Note: the PDK is modified. The flow below ran on IHP SG13G2 with a modified .lib file, in which the cells' delays, pin capacitances and power were randomly rescaled. The results are therefore not those of the original IHP SG13G2. The other PDK files (.lef, .gds, wire RC) are unchanged.

## src/rtl/mem_unit_pkg.sv

```systemverilog
`timescale 1ns/1ps
`default_nettype none
// ============================================================================
// Module   : mem_unit_pkg
// Desc     : Command codes, FSM state encoding and command width for mem_unit.
// Options  : MEM_UNIT_BUMP_EN adds the RMW state used by BUP/BDN.
// Revision : 1.0 - initial release
// ============================================================================
package mem_unit_pkg;

    localparam int c_cmd_w = 3;

    localparam logic [c_cmd_w-1:0] c_cmd_nop = 3'd0;
    localparam logic [c_cmd_w-1:0] c_cmd_lda = 3'd1;
    localparam logic [c_cmd_w-1:0] c_cmd_ldi = 3'd2;
    localparam logic [c_cmd_w-1:0] c_cmd_wr  = 3'd3;
    localparam logic [c_cmd_w-1:0] c_cmd_bup = 3'd4;
    localparam logic [c_cmd_w-1:0] c_cmd_bdn = 3'd5;

    localparam int c_st_w = 2;

    localparam logic [c_st_w-1:0] c_st_idle = 2'd0;
    localparam logic [c_st_w-1:0] c_st_ptr  = 2'd1;
    localparam logic [c_st_w-1:0] c_st_done = 2'd2;
`ifdef MEM_UNIT_BUMP_EN
    localparam logic [c_st_w-1:0] c_st_rmw  = 2'd3;
`endif

endpackage
`default_nettype wire

```

## src/rtl/mem_unit_ram.sv

```systemverilog
`timescale 1ns/1ps
`default_nettype none
// ============================================================================
// Module   : mem_unit_ram
// Desc     : Single-port RAM, synchronous write and read (read-first).
// Revision : 1.0 - initial release
// ============================================================================
module mem_unit_ram #(
    parameter int DW    = 8,
    parameter int AW    = 8,
    parameter int DEPTH = 2**AW
) (
    input  logic          clk,
    input  logic          i_we,
    input  logic [AW-1:0] i_addr,
    input  logic [DW-1:0] i_wdata,
    output logic [DW-1:0] o_rdata
);
    localparam int c_iw = (DEPTH > 1) ? $clog2(DEPTH) : 1;

    logic [DW-1:0] r_mem [DEPTH];

    // Callers never write out of range, so only the low index bits matter.
    always_ff @(posedge clk) begin
        if (i_we) begin
            r_mem[i_addr[c_iw-1:0]] <= i_wdata;
        end
        o_rdata <= r_mem[i_addr[c_iw-1:0]];
    end

endmodule
`default_nettype wire

```

## src/rtl/mem_unit.sv

```systemverilog
`timescale 1ns/1ps
`default_nettype none
// ============================================================================
// Module   : mem_unit
// Desc     : Address register + memory with direct/indirect load, write and
//            optional increment/decrement read-modify-write.
// Options  : MEM_UNIT_BUMP_EN enables BUP/BDN (otherwise they are undefined).
// Revision : 1.0 - initial release
// ============================================================================
module mem_unit #(
    parameter int DW    = 8,
    parameter int AW    = 8,
    parameter int DEPTH = 2**AW
) (
    input  logic                             clk,
    input  logic                             rst_n,
    input  logic                             cmd_valid,
    output logic                             cmd_ready,
    input  logic [mem_unit_pkg::c_cmd_w-1:0] cmd,
    input  logic [AW-1:0]                    ADDR,
    input  logic [DW-1:0]                    R,
    output logic [AW-1:0]                    AR,
    output logic [DW-1:0]                    M,
    output logic                             done,
    output logic                             err
);
    import mem_unit_pkg::*;

    localparam logic [31:0] c_depth = 32'(DEPTH);

    logic [c_st_w-1:0] r_state;
    logic [c_st_w-1:0] w_next;
    logic [AW-1:0]     r_ar;
    logic [AW-1:0]     w_ptr;
    logic [AW-1:0]     w_ram_addr;
    logic [DW-1:0]     r_m;
    logic [DW-1:0]     w_ram_q;
    logic [DW-1:0]     w_ram_wdata;
    logic              r_err;
    logic              r_load;
    logic              w_accept;
    logic              w_ram_we;
    logic              w_addr_bad;
    logic              w_ar_bad;
    logic              w_ptr_bad;

`ifdef MEM_UNIT_BUMP_EN
    logic              r_dec;
    logic [DW-1:0]     w_bumped;
    assign w_bumped = r_dec ? (w_ram_q - 1'b1) : (w_ram_q + 1'b1);
`endif

    generate
        if (DW >= AW) begin : g_ptr_trunc
            assign w_ptr = w_ram_q[AW-1:0];
        end else begin : g_ptr_ext
            assign w_ptr = {{(AW-DW){1'b0}}, w_ram_q};
        end
    endgenerate

    assign w_accept   = cmd_valid && (r_state == c_st_idle);
    assign w_addr_bad = 32'(ADDR) >= c_depth;
    assign w_ar_bad   = 32'(r_ar) >= c_depth;
    assign w_ptr_bad  = 32'(w_ptr) >= c_depth;
    assign AR         = r_ar;
    assign M          = r_m;

    always_ff @(posedge clk or negedge rst_n) begin
        if (!rst_n) begin
            r_state <= c_st_idle;
        end else begin
            r_state <= w_next;
        end
    end

    always_comb begin
        w_next = r_state;
        case (r_state)
            c_st_idle: begin
                if (w_accept) begin
                    w_next = c_st_done;
                    if (cmd == c_cmd_ldi && !w_addr_bad) begin
                        w_next = c_st_ptr;
                    end
`ifdef MEM_UNIT_BUMP_EN
                    if ((cmd == c_cmd_bup || cmd == c_cmd_bdn) && !w_ar_bad) begin
                        w_next = c_st_rmw;
                    end
`endif
                end
            end
            c_st_ptr:  w_next = c_st_done;
`ifdef MEM_UNIT_BUMP_EN
            c_st_rmw:  w_next = c_st_done;
`endif
            c_st_done: w_next = c_st_idle;
            default:   w_next = c_st_idle;
        endcase
    end

    // RAM write enable is decoded from state, so an async reset in RMW
    // drops the write before the next clock edge.
    always_comb begin
        cmd_ready   = (r_state == c_st_idle);
        done        = (r_state == c_st_done);
        err         = (r_state == c_st_done) && r_err;
        w_ram_we    = 1'b0;
        w_ram_addr  = r_ar;
        w_ram_wdata = R;
        case (r_state)
            c_st_idle: begin
                if (w_accept) begin
                    if (cmd == c_cmd_lda || cmd == c_cmd_ldi) begin
                        w_ram_addr = ADDR;
                    end
                    if (cmd == c_cmd_wr && !w_ar_bad) begin
                        w_ram_we = 1'b1;
                    end
                end
            end
            c_st_ptr: w_ram_addr = w_ptr;
`ifdef MEM_UNIT_BUMP_EN
            c_st_rmw: begin
                w_ram_we    = 1'b1;
                w_ram_wdata = w_bumped;
            end
`endif
            default: ;
        endcase
    end

    always_ff @(posedge clk or negedge rst_n) begin
        if (!rst_n) begin
            r_ar   <= '0;
            r_m    <= '0;
            r_err  <= 1'b0;
            r_load <= 1'b0;
`ifdef MEM_UNIT_BUMP_EN
            r_dec  <= 1'b0;
`endif
        end else begin
            case (r_state)
                c_st_idle: begin
                    if (w_accept) begin
                        r_err  <= 1'b0;
                        r_load <= 1'b0;
                        case (cmd)
                            c_cmd_nop: ;
                            c_cmd_lda: begin
                                if (w_addr_bad) begin
                                    r_err <= 1'b1;
                                end else begin
                                    r_ar   <= ADDR;
                                    r_load <= 1'b1;
                                end
                            end
                            c_cmd_ldi: begin
                                if (w_addr_bad) r_err <= 1'b1;
                                else            r_load <= 1'b1;
                            end
                            c_cmd_wr: begin
                                if (w_ar_bad) r_err <= 1'b1;
                                else          r_m   <= R;
                            end
`ifdef MEM_UNIT_BUMP_EN
                            c_cmd_bup, c_cmd_bdn: begin
                                if (w_ar_bad) r_err <= 1'b1;
                                else          r_dec <= (cmd == c_cmd_bdn);
                            end
`endif
                            default: r_err <= 1'b1;
                        endcase
                    end
                end
                c_st_ptr: begin
                    if (w_ptr_bad) r_err <= 1'b1;
                    else           r_ar  <= w_ptr;
                end
`ifdef MEM_UNIT_BUMP_EN
                c_st_rmw: r_m <= w_bumped;
`endif
                c_st_done: begin
                    if (r_err)       r_m <= '0;
                    else if (r_load) r_m <= w_ram_q;
                end
                default: ;
            endcase
        end
    end

    mem_unit_ram #(
        .DW    (DW),
        .AW    (AW),
        .DEPTH (DEPTH)
    ) u_ram (
        .clk     (clk),
        .i_we    (w_ram_we),
        .i_addr  (w_ram_addr),
        .i_wdata (w_ram_wdata),
        .o_rdata (w_ram_q)
    );

endmodule
`default_nettype wire

```

## config.mk

```make
export PLATFORM = ihp-sg13g2
export DESIGN_NAME = mem_unit
export DESIGN_NICKNAME = d
export VERILOG_FILES = /design/src/rtl/mem_unit_pkg.sv /design/src/rtl/mem_unit_ram.sv /design/src/rtl/mem_unit.sv
export SDC_FILE = /design/constraint.sdc
export NUM_CORES = 2
export LEC_CHECK = 0
export BUFFER_PORTS_ARGS = -buffer_cell sg13g2_buf_4
export CAP_MARGIN = 40
export CORE_UTILIZATION = 55
export CTS_CLUSTER_DIAMETER = 60
export DETAILED_ROUTE_END_ITERATION = 6
export HOLD_SLACK_MARGIN = 0.02
export LIB_FILES = /design/modified/sg13g2_stdcell_typ_1p20V_25C.lib
export PLACE_DENSITY = 0.82
export SETUP_SLACK_MARGIN = 0.15
export SKIP_CTS_REPAIR_TIMING = 1
export SLEW_MARGIN = 20
export SYNTH_ARGS = -nofsm -noshare
export SYNTH_HDL_FRONTEND = slang
export SYNTH_SLANG_ARGS = --single-unit
```

## constraint.sdc

```tcl
create_clock -name clk -period 1.9 [get_ports clk]
set_input_delay 0.475 -clock clk [delete_from_list [all_inputs] [get_ports clk]]
set_output_delay 0.475 -clock clk [all_outputs]
set_load 0.03 [all_outputs]
```

## ihp-sg13g2_excerpts/config.mk

```make
# Some lines of ihp-sg13g2/config.mk
# A value set with ?= is a default, which the design's own settings replace.
export DONT_USE_CELLS += \
sg13g2_lgcp_1 \
sg13g2_sighold \
sg13g2_slgcp_1 \
sg13g2_dfrbp_2
export IO_PLACER_V ?= Metal2
export IO_PLACER_H ?= Metal3
export MIN_ROUTING_LAYER    ?= Metal2
export MAX_ROUTING_LAYER    ?= Metal5
```

## ihp-sg13g2_excerpts/tech.lef

```lef
# Some lines of ihp-sg13g2/lef/sg13g2_tech.lef
LAYER Metal1
  TYPE ROUTING ;
  DIRECTION HORIZONTAL ;
  PITCH 0.42 ;
  WIDTH 0.16 ;
END Metal1
LAYER Metal2
  TYPE ROUTING ;
  DIRECTION VERTICAL ;
  PITCH 0.48 ;
  WIDTH 0.20 ;
END Metal2
LAYER Metal3
  TYPE ROUTING ;
  DIRECTION HORIZONTAL ;
  PITCH 0.42 ;
  WIDTH 0.20 ;
END Metal3
LAYER Metal4
  TYPE ROUTING ;
  DIRECTION VERTICAL ;
  PITCH 0.48 ;
  WIDTH 0.20 ;
END Metal4
LAYER Metal5
  TYPE ROUTING ;
  DIRECTION HORIZONTAL ;
  PITCH 0.42 ;
  WIDTH 0.20 ;
END Metal5
# Some lines of ihp-sg13g2/lef/sg13g2_stdcell.lef
SITE CoreSite
  CLASS CORE ;
  SIZE 0.48 BY 3.78 ;
END CoreSite
```

## ihp-sg13g2_excerpts/setRC.tcl

```tcl
# Some lines of ihp-sg13g2/setRC.tcl
# kohm/um and pF/um, for estimates until the routed wires are extracted.
set_layer_rc -layer Metal2 -resistance 2.53519E-03 -capacitance 1.69121E-04
set_layer_rc -layer Metal3 -resistance 1.54329E-03 -capacitance 1.82832E-04
set_layer_rc -layer Metal4 -resistance 6.31424E-04 -capacitance 1.66454E-04
set_layer_rc -layer Metal5 -resistance 6.84051E-04 -capacitance 8.57431E-05
set_wire_rc -signal -resistance 2.07259E-03 -capacitance 1.73072E-04
set_wire_rc -clock -resistance 2.48603E-03 -capacitance 1.44812E-04
```

## ihp-sg13g2_excerpts/modified/cells.lib

```liberty
/* Modified .lib (not the original IHP SG13G2 values) */
/* Excerpt of the modified library that the flow read. Cells: for some kinds of gate, the type with
   the most instances after synthesis. It also covers part of the worst setup path after synthesis.
   Some of that path's arcs have their delay table, with only the index points near the path's slews
   and loads. Where several tables fit an arc's edges, the slowest sets its delay; tables that set
   no delay on this path are left out. The other tables are samples, cut to their first index
   points. Other cells, attributes and tables are omitted. */
/* /design/modified/sg13g2_stdcell_typ_1p20V_25C.lib (modified) */
library (sg13g2_stdcell_typ_1p20V_25C) {
  delay_model : table_lookup;
  capacitive_load_unit (1,pf);
  leakage_power_unit : "1pW";
  time_unit : "1ns";
  voltage_unit : "1V";
  input_threshold_pct_fall : 50;
  input_threshold_pct_rise : 50;
  nom_voltage : 1.2;
  output_threshold_pct_fall : 50;
  output_threshold_pct_rise : 50;
  slew_lower_threshold_pct_fall : 20;
  slew_lower_threshold_pct_rise : 20;
  slew_upper_threshold_pct_fall : 80;
  slew_upper_threshold_pct_rise : 80;
  power_lut_template (POWER_7x7ds1) {
    variable_1 : input_transition_time;
    variable_2 : total_output_net_capacitance;
  }
  lu_table_template (TIMING_DELAY_7x7ds1) {
    variable_1 : input_net_transition;
    variable_2 : total_output_net_capacitance;
  }
  power_lut_template (passive_POWER_7x1ds1) {
    variable_1 : input_transition_time;
  }
  cell (sg13g2_a221oi_1) {
    area : 14.5152;
    pin (Y) {
      direction : "output";
      function : "!((A1*A2)+(B1*B2)+C1)";
      max_capacitance : 0.3;
      timing () {
        related_pin : "B2";
        timing_sense : negative_unate;
        timing_type : combinational;
        when : "(A1 * !A2 * B1 * !C1)";
        cell_rise (TIMING_DELAY_7x7ds1) {
          index_1 ("0.0186, 0.0966, 0.174");
          index_2 ("0.001, 0.0234");
          values ( \
            "0.0762086, 0.217899", \
            "0.0967496, 0.239689", \
            "0.111817, 0.258682" \
          );
        }
      }
    }
    pin (A1) {
      direction : "input";
      capacitance : 0.00219525;
      rise_capacitance : 0.00217652;
      fall_capacitance : 0.00221397;
    }
    pin (A2) {
      direction : "input";
      capacitance : 0.00222183;
      rise_capacitance : 0.00225756;
      fall_capacitance : 0.0021861;
    }
    pin (B1) {
      direction : "input";
      capacitance : 0.00216415;
      rise_capacitance : 0.002158;
      fall_capacitance : 0.00217031;
    }
    pin (B2) {
      direction : "input";
      capacitance : 0.00223524;
      rise_capacitance : 0.00228308;
      fall_capacitance : 0.0021874;
    }
    pin (C1) {
      direction : "input";
      capacitance : 0.00211337;
      rise_capacitance : 0.00217069;
      fall_capacitance : 0.00205604;
    }
  }
  cell (sg13g2_a22oi_1) {
    area : 10.8486;
    cell_leakage_power : 102.76;
    pin (Y) {
      direction : "output";
      function : "!((A1*A2)+(B1*B2))";
      max_capacitance : 0.3;
    }
    pin (A1) {
      direction : "input";
      capacitance : 0.00229667;
      rise_capacitance : 0.00227962;
      fall_capacitance : 0.00231372;
    }
    pin (A2) {
      direction : "input";
      capacitance : 0.00229081;
      rise_capacitance : 0.00232882;
      fall_capacitance : 0.0022528;
    }
    pin (B1) {
      direction : "input";
      capacitance : 0.00224802;
      rise_capacitance : 0.00234954;
      fall_capacitance : 0.00214652;
    }
    pin (B2) {
      direction : "input";
      capacitance : 0.00223139;
      rise_capacitance : 0.0022783;
      fall_capacitance : 0.00218448;
    }
  }
  cell (sg13g2_and2_1) {
    area : 9.072;
    cell_leakage_power : 183.021;
    pin (X) {
      direction : "output";
      function : "(A*B)";
      max_capacitance : 0.3;
      timing () {
        related_pin : "A";
        timing_sense : positive_unate;
        timing_type : combinational;
        cell_rise (TIMING_DELAY_7x7ds1) {
          index_1 ("0.0186, 0.0966");
          index_2 ("0.001, 0.0234");
          values ( \
            "0.0669605, 0.136433", \
            "0.0994721, 0.169927" \
          );
        }
      }
    }
    pin (A) {
      direction : "input";
      capacitance : 0.0022883;
      rise_capacitance : 0.00228993;
      fall_capacitance : 0.00228667;
    }
    pin (B) {
      direction : "input";
      capacitance : 0.00228251;
      rise_capacitance : 0.00233055;
      fall_capacitance : 0.00223447;
    }
  }
  cell (sg13g2_buf_4) {
    area : 14.5152;
    cell_leakage_power : 286.751;
    pin (X) {
      direction : "output";
      function : "A";
      max_capacitance : 1.2;
      timing () {
        related_pin : "A";
        timing_sense : positive_unate;
        timing_type : combinational;
        cell_rise (TIMING_DELAY_7x7ds1) {
          index_1 ("0.0186, 0.0966");
          index_2 ("0.001, 0.0936");
          values ( \
            "0.0389745, 0.0805596", \
            "0.0619091, 0.104145" \
          );
        }
      }
      internal_power () {
        related_pin : "A";
        rise_power (POWER_7x7ds1) {
          index_1 ("0.0186, 0.0966, 0.174");
          index_2 ("0.001, 0.0936");
          values ( \
            "0.0184767, 0.0203008", \
            "0.018206, 0.0194781", \
            "0.0184903, 0.0192179" \
          );
        }
      }
    }
    pin (A) {
      direction : "input";
      capacitance : 0.00255448;
      rise_capacitance : 0.00266285;
      fall_capacitance : 0.00244613;
    }
  }
  cell (sg13g2_dfrbpq_1) {
    area : 48.9888;
    cell_leakage_power : 735.143;
    pin (Q) {
      direction : "output";
      function : "IQ";
      max_capacitance : 0.3;
      timing () {
        related_pin : "CLK";
        timing_sense : non_unate;
        timing_type : rising_edge;
        cell_rise (TIMING_DELAY_7x7ds1) {
          index_1 ("0.0186, 0.0966, 0.174");
          index_2 ("0.001, 0.0234");
          values ( \
            "0.140681, 0.1994", \
            "0.174495, 0.233732", \
            "0.197597, 0.256725" \
          );
        }
      }
    }
    pin (CLK) {
      direction : "input";
      capacitance : 0.00238192;
      rise_capacitance : 0.00255364;
      fall_capacitance : 0.00218159;
      internal_power () {
        rise_power (passive_POWER_7x1ds1) {
          index_1 ("0.0186, 0.0966");
          values ( \
            "0.0201052, 0.0194021" \
          );
        }
      }
    }
    pin (D) {
      direction : "input";
      capacitance : 0.00122087;
      rise_capacitance : 0.0012122;
      fall_capacitance : 0.00122956;
    }
    pin (RESET_B) {
      direction : "input";
      capacitance : 0.00437453;
      rise_capacitance : 0.00438307;
      fall_capacitance : 0.00436741;
    }
    ff (IQ,IQN) {
      clear : "RESET_B'";
      clocked_on : "CLK";
      next_state : "D";
    }
  }
  cell (sg13g2_inv_1) {
    area : 5.4432;
    cell_leakage_power : 52.9227;
    pin (Y) {
      direction : "output";
      function : "!(A)";
      max_capacitance : 0.3;
      timing () {
        related_pin : "A";
        timing_sense : negative_unate;
        timing_type : combinational;
        cell_rise (TIMING_DELAY_7x7ds1) {
          index_1 ("0.0186, 0.0966");
          index_2 ("0.001, 0.0234");
          values ( \
            "0.0135727, 0.056032", \
            "0.02629, 0.0840701" \
          );
        }
      }
    }
    pin (A) {
      direction : "input";
      capacitance : 0.00209324;
      rise_capacitance : 0.00213102;
      fall_capacitance : 0.00205547;
    }
  }
  cell (sg13g2_mux2_1) {
    area : 18.144;
    cell_leakage_power : 197.071;
    pin (X) {
      direction : "output";
      function : "(!S*A0)+(S*A1)";
      max_capacitance : 0.3;
      internal_power () {
        related_pin : "S";
        rise_power (POWER_7x7ds1) {
          index_1 ("0.0186, 0.0966, 0.174");
          index_2 ("0.001, 0.0234, 0.039");
          values ( \
            "0.00953061, 0.00993024, 0.00995911", \
            "0.0094347, 0.00981407, 0.00987539", \
            "0.00940194, 0.00970697, 0.00977165" \
          );
        }
      }
    }
    pin (A0) {
      direction : "input";
      capacitance : 0.002002;
      rise_capacitance : 0.00203257;
      fall_capacitance : 0.00197142;
    }
    pin (A1) {
      direction : "input";
      capacitance : 0.00207692;
      rise_capacitance : 0.00210737;
      fall_capacitance : 0.00204647;
    }
    pin (S) {
      direction : "input";
      capacitance : 0.00363622;
      rise_capacitance : 0.00366954;
      fall_capacitance : 0.0036029;
    }
  }
  cell (sg13g2_mux4_1) {
    area : 38.1024;
    pin (X) {
      direction : "output";
      function : "(A0*(!S0*!S1))+(A1*(S0*!S1))+(A2*(!S0*S1))+(A3*(S0*S1))";
      max_capacitance : 0.3;
      timing () {
        related_pin : "S0";
        timing_sense : negative_unate;
        timing_type : combinational;
        when : "(A2 * !A3 * S1)";
        cell_fall (TIMING_DELAY_7x7ds1) {
          index_1 ("0.0186, 0.0966");
          index_2 ("0.001, 0.0234");
          values ( \
            "0.190938, 0.270263", \
            "0.229739, 0.308926" \
          );
        }
      }
    }
    pin (A0) {
      direction : "input";
      capacitance : 0.00200333;
      rise_capacitance : 0.00203463;
      fall_capacitance : 0.00197202;
    }
    pin (A1) {
      direction : "input";
      capacitance : 0.00198701;
      rise_capacitance : 0.0020164;
      fall_capacitance : 0.00195764;
    }
    pin (A2) {
      direction : "input";
      capacitance : 0.00200236;
      rise_capacitance : 0.00203242;
      fall_capacitance : 0.0019723;
    }
    pin (A3) {
      direction : "input";
      capacitance : 0.00204682;
      rise_capacitance : 0.00207604;
      fall_capacitance : 0.0020176;
    }
    pin (S0) {
      direction : "input";
      capacitance : 0.00593912;
      rise_capacitance : 0.00707808;
      fall_capacitance : 0.00480017;
    }
    pin (S1) {
      direction : "input";
      capacitance : 0.003613;
      rise_capacitance : 0.00365278;
      fall_capacitance : 0.00357322;
    }
  }
  cell (sg13g2_nand2_1) {
    area : 7.2576;
    cell_leakage_power : 66.6214;
    pin (Y) {
      direction : "output";
      function : "!(A*B)";
      max_capacitance : 0.3;
    }
    pin (A) {
      direction : "input";
      capacitance : 0.00285707;
      rise_capacitance : 0.00289836;
      fall_capacitance : 0.00281578;
    }
    pin (B) {
      direction : "input";
      capacitance : 0.00294834;
      rise_capacitance : 0.00306507;
      fall_capacitance : 0.0028316;
    }
  }
  cell (sg13g2_nand3_1) {
    area : 9.072;
    pin (Y) {
      direction : "output";
      function : "!(A*B*C)";
      max_capacitance : 0.3;
      timing () {
        related_pin : "C";
        timing_sense : negative_unate;
        timing_type : combinational;
        cell_fall (TIMING_DELAY_7x7ds1) {
          index_1 ("0.0186, 0.0966, 0.174");
          index_2 ("0.001, 0.0234");
          values ( \
            "0.0337191, 0.113583", \
            "0.0489068, 0.13202", \
            "0.0589345, 0.147608" \
          );
        }
      }
    }
    pin (A) {
      direction : "input";
      capacitance : 0.00285097;
      rise_capacitance : 0.00288658;
      fall_capacitance : 0.00281536;
    }
    pin (B) {
      direction : "input";
      capacitance : 0.0029794;
      rise_capacitance : 0.00308376;
      fall_capacitance : 0.00287503;
    }
    pin (C) {
      direction : "input";
      capacitance : 0.00294938;
      rise_capacitance : 0.00306925;
      fall_capacitance : 0.00282951;
    }
  }
  cell (sg13g2_nor2_1) {
    area : 7.2576;
    cell_leakage_power : 63.0219;
    pin (Y) {
      direction : "output";
      function : "!(A+B)";
      max_capacitance : 0.3;
    }
    pin (A) {
      direction : "input";
      capacitance : 0.00270621;
      rise_capacitance : 0.00268084;
      fall_capacitance : 0.00273157;
    }
    pin (B) {
      direction : "input";
      capacitance : 0.00259796;
      rise_capacitance : 0.00266357;
      fall_capacitance : 0.00253235;
    }
  }
  cell (sg13g2_nor2b_1) {
    area : 9.072;
    pin (Y) {
      direction : "output";
      function : "!(A+!B_N)";
      max_capacitance : 0.3;
      timing () {
        related_pin : "B_N";
        timing_sense : positive_unate;
        timing_type : combinational;
        cell_rise (TIMING_DELAY_7x7ds1) {
          index_1 ("0.0186, 0.0966");
          index_2 ("0.001, 0.0234");
          values ( \
            "0.0596692, 0.168655", \
            "0.0875061, 0.196698" \
          );
        }
      }
    }
    pin (A) {
      direction : "input";
      capacitance : 0.0026019;
      rise_capacitance : 0.00266767;
      fall_capacitance : 0.00253613;
    }
    pin (B_N) {
      direction : "input";
      capacitance : 0.00201668;
      rise_capacitance : 0.00204356;
      fall_capacitance : 0.00198981;
    }
  }
  cell (sg13g2_o21ai_1) {
    area : 9.072;
    cell_leakage_power : 93.7136;
    pin (Y) {
      direction : "output";
      function : "!((A1+A2)*B1)";
      max_capacitance : 0.3;
      timing () {
        related_pin : "A1";
        timing_sense : negative_unate;
        timing_type : combinational;
        cell_rise (TIMING_DELAY_7x7ds1) {
          index_1 ("0.0186, 0.0966, 0.174");
          index_2 ("0.001, 0.0234");
          values ( \
            "0.0568153, 0.190083", \
            "0.0810461, 0.217627", \
            "0.0968014, 0.2412" \
          );
        }
      }
    }
    pin (A1) {
      direction : "input";
      capacitance : 0.00219151;
      rise_capacitance : 0.00225172;
      fall_capacitance : 0.0021313;
    }
    pin (A2) {
      direction : "input";
      capacitance : 0.00217139;
      rise_capacitance : 0.0022929;
      fall_capacitance : 0.00204988;
    }
    pin (B1) {
      direction : "input";
      capacitance : 0.00208626;
      rise_capacitance : 0.00214475;
      fall_capacitance : 0.00202777;
    }
  }
  cell (sg13g2_or2_1) {
    area : 9.072;
    cell_leakage_power : 98.8097;
    pin (X) {
      direction : "output";
      function : "(A+B)";
      max_capacitance : 0.3;
    }
    pin (A) {
      direction : "input";
      capacitance : 0.00222187;
      rise_capacitance : 0.00221337;
      fall_capacitance : 0.00223037;
    }
    pin (B) {
      direction : "input";
      capacitance : 0.00206741;
      rise_capacitance : 0.00211406;
      fall_capacitance : 0.00202074;
    }
  }
  cell (sg13g2_or3_1) {
    area : 12.7008;
    pin (X) {
      direction : "output";
      function : "(A+B+C)";
      max_capacitance : 0.3;
      timing () {
        related_pin : "B";
        timing_sense : positive_unate;
        timing_type : combinational;
        cell_fall (TIMING_DELAY_7x7ds1) {
          index_1 ("0.0186, 0.0966, 0.174");
          index_2 ("0.001, 0.0234");
          values ( \
            "0.128107, 0.203094", \
            "0.156272, 0.231527", \
            "0.177169, 0.254006" \
          );
        }
      }
    }
    pin (A) {
      direction : "input";
      capacitance : 0.00233481;
      rise_capacitance : 0.00234433;
      fall_capacitance : 0.00232529;
    }
    pin (B) {
      direction : "input";
      capacitance : 0.00227487;
      rise_capacitance : 0.00230794;
      fall_capacitance : 0.00224179;
    }
    pin (C) {
      direction : "input";
      capacitance : 0.00216277;
      rise_capacitance : 0.00224945;
      fall_capacitance : 0.0020761;
    }
  }
  cell (sg13g2_tiehi) {
    area : 7.2576;
    cell_leakage_power : 49.3562;
    pin (L_HI) {
      direction : "output";
      function : "1";
    }
  }
  cell (sg13g2_xor2_1) {
    area : 14.5152;
    cell_leakage_power : 146.005;
    pin (X) {
      direction : "output";
      function : "(A^B)";
      max_capacitance : 0.3;
      timing () {
        related_pin : "A";
        timing_sense : non_unate;
        timing_type : combinational;
        cell_rise (TIMING_DELAY_7x7ds1) {
          index_1 ("0.0186, 0.0966, 0.174");
          index_2 ("0.001, 0.0234");
          values ( \
            "0.038172, 0.123934", \
            "0.0567707, 0.145449", \
            "0.0681525, 0.16356" \
          );
        }
      }
    }
    pin (A) {
      direction : "input";
      capacitance : 0.00402169;
      rise_capacitance : 0.00406955;
      fall_capacitance : 0.00397382;
    }
    pin (B) {
      direction : "input";
      capacitance : 0.00359493;
      rise_capacitance : 0.00365174;
      fall_capacitance : 0.00353812;
    }
  }
}
```

The following results are with the modified .lib, not the original.
# Word-level counts from Yosys, hierarchy flattened
# Memory sizes are Yosys's and may differ from the RTL's. A register that Yosys moved wholly into a read port is not among the register bits.
# Cells that the tools add are included.
# word_totals
n_memories,1
mem_bits_rw,2048
output_inout_bits,19
regBits,20
inputBits,22
elab_cells,48
# mem_list
memory,depth,width,rd,rd_clocked_by_memory_dff,write_ports,line_no,rtl
u_ram.r_mem,256,8,1,1,1,mem_unit_ram.sv:21,logic [DW-1:0] r_mem [DEPTH];
# classes
n_eq_ne,9
reduce_logical,12
muxes,21
# op_table
op,count
8-bit 2-to-1 mux,8
8-bit case mux with 2 select lines,3
1-bit 2-to-1 mux,7
"3-bit by 2-bit equality test with 1-bit output, second input constant",2
"2-bit by 1-bit inequality test with 1-bit output, second input constant",3
2-bit 2-to-1 mux,2
2-bit case mux with 2 select lines,1
4-bit AND reduction,1
2-bit nonzero test,2
4-bit OR reduction,1
"3-bit by 1-bit equality test with 1-bit output, second input constant",1
3-bit logical NOT,1
"3-bit by 1-bit inequality test with 1-bit output, second input constant",1
3-bit AND reduction,1
"2-bit by 1-bit equality test with 1-bit output, second input constant",1
"2-bit equality test, second input constant",1
1-bit logical AND,2
2-bit logical NOT,1
2-bit AND reduction,1
2-bit OR reduction,1
1-bit logical OR,1

# Logic depth before layout (Yosys ltp)
# depth
ltp_word,6
ltp_mapped,21
ltp_nobuf,11

# Modules after synthesis
# A second synthesis with hierarchy kept.
# unflattened
cells_unflattened,6142
area_unflattened_um2,177474.8
# modules_own_cells
mod,cells_per_inst,seq_area_each_um2,area_each_um2,n_inst
mem_unit_ram,5998,100721.0,175254.2,1
mem_unit,144,979.8,2220.6,1

# Worst setup path before layout
# No wires, ideal clock.
# synth_path
path_type,input-to-reg
start,input port cmd_valid
end,"register u_ram.o_rdata[3], read port of u_ram.r_mem"
stages,13
required_ns,1.791
path_buffers,3
setup_time_ns,0.109
setup_slack_ns,0.236
arrival_ns,1.556
path_cell_list,buf_4 nor2b_1 buf_4 nand3_1 a221oi_1 buf_4 mux4_1 mux2_1 nand2_1 nand3_1 a21o_1 or4_1 or3_1
# synth_via
elab_chain_len,3
# synth_lines
element,line_no,rtl
start: declaration,mem_unit.sv:17,"input logic cmd_valid,"
1-bit logical AND,mem_unit.sv:61,assign w_accept = cmd_valid && (r_state == c_st_idle);
8-bit 2-to-1 mux,mem_unit.sv:112,if (w_accept) begin
8-bit case mux with 2 select lines,mem_unit.sv:110,case (r_state)
end: declaration,mem_unit_ram.sv:17,output logic [DW-1:0] o_rdata
# No other way between the ends.
# A chain may end at the register's enable or synchronous reset.

# Worst setup path after layout
# layout_path
start,input port cmd[0] in the netlist's numbering
end,"register u_ram.o_rdata[4], read port of u_ram.r_mem"
# layout_via
elab_chain_len,5
elab_cells_between_ends,6
classes_between,2 x eq/ne; 3 x mux; 1 x reduce/logical
# layout_lines
element,line_no,rtl
start: declaration,mem_unit.sv:19,"input logic [mem_unit_pkg::c_cmd_w-1:0] cmd,"
3-bit by 1-bit equality test with 1-bit output / 3-bit by 2-bit equality test with 1-bit output (equally long branches),mem_unit.sv:113,if (cmd == c_cmd_lda || cmd == c_cmd_ldi) begin
1-bit logical OR (*),mem_unit.sv:113,
8-bit 2-to-1 mux (*),mem_unit.sv:113,
8-bit 2-to-1 mux (*),mem_unit.sv:112,
8-bit case mux with 2 select lines (*),mem_unit.sv:110,
# Mark *: on every way between the ends. The rest lies on a longest branch, timed or not.

# Cells and area after synthesis, for the excerpt's cell types
# synth_cells_by_type
lib_cell,count,area_um2
mux2_1,2331,42293.7
dfrbpq_1,2076,101700.7
nand2_1,400,2903.0
mux4_1,372,14174.1
buf_4,302,4383.6
a22oi_1,234,2538.6
nand3_1,105,952.6
o21ai_1,45,408.2
and2_1,43,390.1
nor2_1,43,312.1
inv_1,29,157.9
a221oi_1,26,377.4
or2_1,14,127.0
nor2b_1,9,81.6
or3_1,3,38.1
xor2_1,1,14.5
tiehi,1,7.3
types not in the excerpt (23),826,10128.0
total,6860,180988.4

# Cell delays on the worst setup path before layout
# No wires, ideal clock.
# synth_path_start
path_type,input-to-reg
input_arrival_ns,0.4750
# synth_arcs
lib_cell,arc,edge_in_out,input_slew_ns,load_cap_pF,cell_delay_ns,t_out_ns
buf_4,A->X,rise->rise,0.0000,0.0102,0.0376,0.5126
nor2b_1,B_N->Y,rise->rise,0.0149,0.0027,0.0664,0.5791
buf_4,A->X,rise->rise,0.0343,0.0176,0.0511,0.6301
nand3_1,B->Y,rise->fall,0.0195,0.0046,0.0446,0.6747
a221oi_1,B2->Y,fall->rise,0.0370,0.0027,0.0916,0.7663
buf_4,A->X,rise->rise,0.0738,0.0261,0.0666,0.8329
mux4_1,S0->X,rise->fall,0.0247,0.0020,0.1977,1.0306
mux2_1,A1->X,fall->fall,0.0349,0.0028,0.1076,1.1382
nand2_1,B->Y,fall->rise,0.0344,0.0031,0.0224,1.1605
nand3_1,C->Y,rise->fall,0.0171,0.0020,0.0372,1.1977
a21o_1,A2->X,fall->fall,0.0279,0.0020,0.0762,1.2739
or4_1,D->X,fall->fall,0.0177,0.0022,0.1452,1.4191
or3_1,B->X,fall->fall,0.0397,0.0012,0.1365,1.5556
# synth_path_end
arrival_ns,1.5556
required_ns,1.7911
setup_slack_ns,0.2355

The following results are with the modified .lib, not the original.
==> flow_metrics.tcl <==
set metrics [dict create \
    status "finished, violations left" \
    violations "negative setup slack" \
    finalSetupViolCount 8 \
    critPathLaunch "cmd[0]" \
    final_area_sq_mm 0.220 \
    power_density_mw_per_mm2 777 \
    die_w_microns 609 \
    cp.required_ps 2000 \
    relSlewSlack_pct 86.2 \
    rows 151 \
    holdPathStages 2 \
    ys_top_cells_by_count "2331 x mux2_1, 2076 x dfrbpq_1, 400 x nand2_1" \
    grt_pass1_wl_mm 596 \
    ant_nets 0 \
    max-cap-violations 0 \
    start_util_pct 55.3 \
    fillCellCount 13300 \
    leakagePower_nw 7780 \
    synth_warnings 1 \
    clkPwrFrac_pct 26.0 \
    ys_seq_elements 2076 \
    synth_top_area_cell "dfrbpq_1" \
    max_freq_ghz 0.467 \
    endpoint_kind "flop" \
    area_growth_pct 21.3 \
    dr.pass1.iters 6 \
    yosysSeqAreaShare_pct 56.2 \
    setup_ws_ps -239 \
    internal-power_w 0.151 \
    cts.path.max_buffers 4 \
    dieArea_sq_mm 0.370 \
    drv_fanout 0 \
    grt_overflow 0 \
    arrival_ps 2240 \
    p_sw_w 0.0194 \
    reg2reg_depth 18 \
    timing.final.hold_violations 0 \
    hpwl_mm 318 \
    die_h_microns 609 \
    cts_tree "built" \
    syn-cell-area_sq_mm 0.181 \
    drtIter0Drc 4839 \
    endpoint "u_ram.o_rdata[4]" \
    root_buffer "buf_16" \
    synth_top_area_share_pct 56.2 \
    ios 41 \
    clkTransAtPathRegs_ps 10 \
    cp_max_fo 7 \
    num_tap_cells 0 \
    drc 0 \
    avgViaCountPerCell 6.47 \
    grt_pass1_vias 69600 \
    portBuffers 40 \
    vias 67200 \
    cts_buffers 348 \
    comb_power_share_pct 9.0 \
    totalWireLength_mm 420 \
    hold_path.class "reg -> reg" \
    rsz0062_at_grt "true" \
    fin_crit_sh_pct 113 \
    clkLatencyLatePin_ps 210 \
    antenna_found_initial 4 \
    synth_ff_type "dfrbpq_1" \
    synth_cells 6860 \
    track_usage_pct 14.1 \
    post-route-min-period_ps 2140 \
    path_class "in -> reg" \
    slew_viol_final 0 \
    final_nets 10300 \
    cts.htree.levels 6 \
    synth_most_common_cell "mux2_1" \
    synth_cell_types 40 \
    synth.avg_cell_area_sq_um 26.4 \
    start_kind "input port" \
    rrSetupSlack_ps -100 \
    r2r-end "u_ram.o_rdata[4]" \
    place_area_sq_mm 0.200 \
    avgRoutedWirePerCell_microns 40.4 \
    p_sw_share_pct 11.4 \
    numClockSinks 2076 \
    skew_ps 11.1 \
    peakVddDrop_mv 25.4 \
    synthTopCellsByArea "dfrbpq_1 56%, mux2_1 23%, mux4_1 7.8%, buf_4 2.4%, nand2_1 1.6%" \
    drive_above_1_share_pct 14.3 \
    grt_max_degree 9 \
    globalplace.congestion 0.563 \
    finalPower_w 0.171 \
    worst_pin_slew_ps 347 \
    core_area_sq_mm 0.327 \
    pwr-share-seq_pct 65.0 \
    holdWs_ps 229 \
    r2r_start "r_state[1]" \
    dp_cells 9910 \
    stdcell_count 10400 \
]
cells in the final DEF (no fill, tap or decap), drive strengths merged:
cell type,n
or4,3
nor2b,12
tiehi,2056
and3,21
nand4,70
nand2,404
inv,55
and4,12
xor2,1
buf,2323
and2,44
mux2,2331
nand3,105
a22oi,234
nor2,47
dfrbpq,2076
a21o,18
a21oi,48
or2,14
nor3,11
antennanp,1
nand2b,47
a221oi,26
mux4,372
nand3b,2
o21ai,45
or3,3
nor4,10
state kept, by name, summed over array words and instances (netlist names):
signal / flops
M: 8
r_load: 1
r_err: 1
u_ram.o_rdata: 8
u_ram.r_mem: 2048
r_state: 2
AR: 8
how the worst min path moves through the flow:
| stage | start | end |
|---|---|---|
| global placement | M[0] | M[0] |
| CTS | M[5] | M[5] |
| global route | M[5] | M[5] |
| finish | M[5] | M[5] |
| floorplan | u_ram.r_mem[10][7] | u_ram.r_mem[10][7] |
| detailed placement | M[7] | M[7] |
power by group through the flow:
stage               sequential [W]  combinational, W  clock, W
floorplan                    0.111            0.0114         0
global placement             0.111            0.0141         0
detailed placement           0.111            0.0143         0
CTS                          0.111            0.0144    0.0440
global route                 0.111            0.0159    0.0456
finish                       0.111            0.0153    0.0443
through the flow:
| stage | setup slack (ps) | util (%) | TNS, ps |
|---|---|---|---|
| after floorplan | 236 | - | 0 |
| after global placement | -536 | 61.0 | -189970 |
| after detailed placement | -523 | 61.0 | -197480 |
| after CTS | -241 | 66.7 | -1030 |
| after global routing | -127 | 67.1 | -366 |
| final | -239 | 67.1 | -810 |
kinds of logic after synthesis:
| kind of cell | after synthesis | share of synthesized area, % |
|---|---|---|
| flops | 2076 | 56.2 |
| other cells | 1 | 0.00401 |
| simple gates | 805 | 3.81 |
| xor+xnor | 1 | 0.00802 |
| buf+inv | 903 | 6.58 |
| compound gates | 371 | 2.21 |
| mux | 2703 | 31.2 |
cell type report:
class	count	area [sq um]	area share, %
clock buffer	422	18400	8.37
tie	2056	14900	6.80
sequential	2076	102000	46.3
multi-input combinational	3880	67500	30.7
inverter	30	176	0.0802
timing repair buffer	1901	16600	7.57
clock inverter	25	272	0.124
antenna	1	5.44	0.00248
per-layer routing:
layer   track usage [%]  wire (microns)  vias up
Metal2             32.7          203000    32300
Metal1                -               -    31800
Metal3             22.6          183000     2898
Metal4             1.88           31700      124
Metal5            0.102            1910        -
worst max-delay path, cell delays in order:
cell and delay, ps:
buf_16 30, xor2_1 150, buf_2 80, buf_8 40
and3_2 180, buf_1 50, a21oi_1 60, buf_1 60
and2_1 100, nor4_2 90, buf_2 60, buf_2 60
buf_2 60, buf_1 100, buf_1 70, nand3_1 270
nand4_1 190, nor4_2 70, nand4_1 20
(Power assumes the default switching activity.)
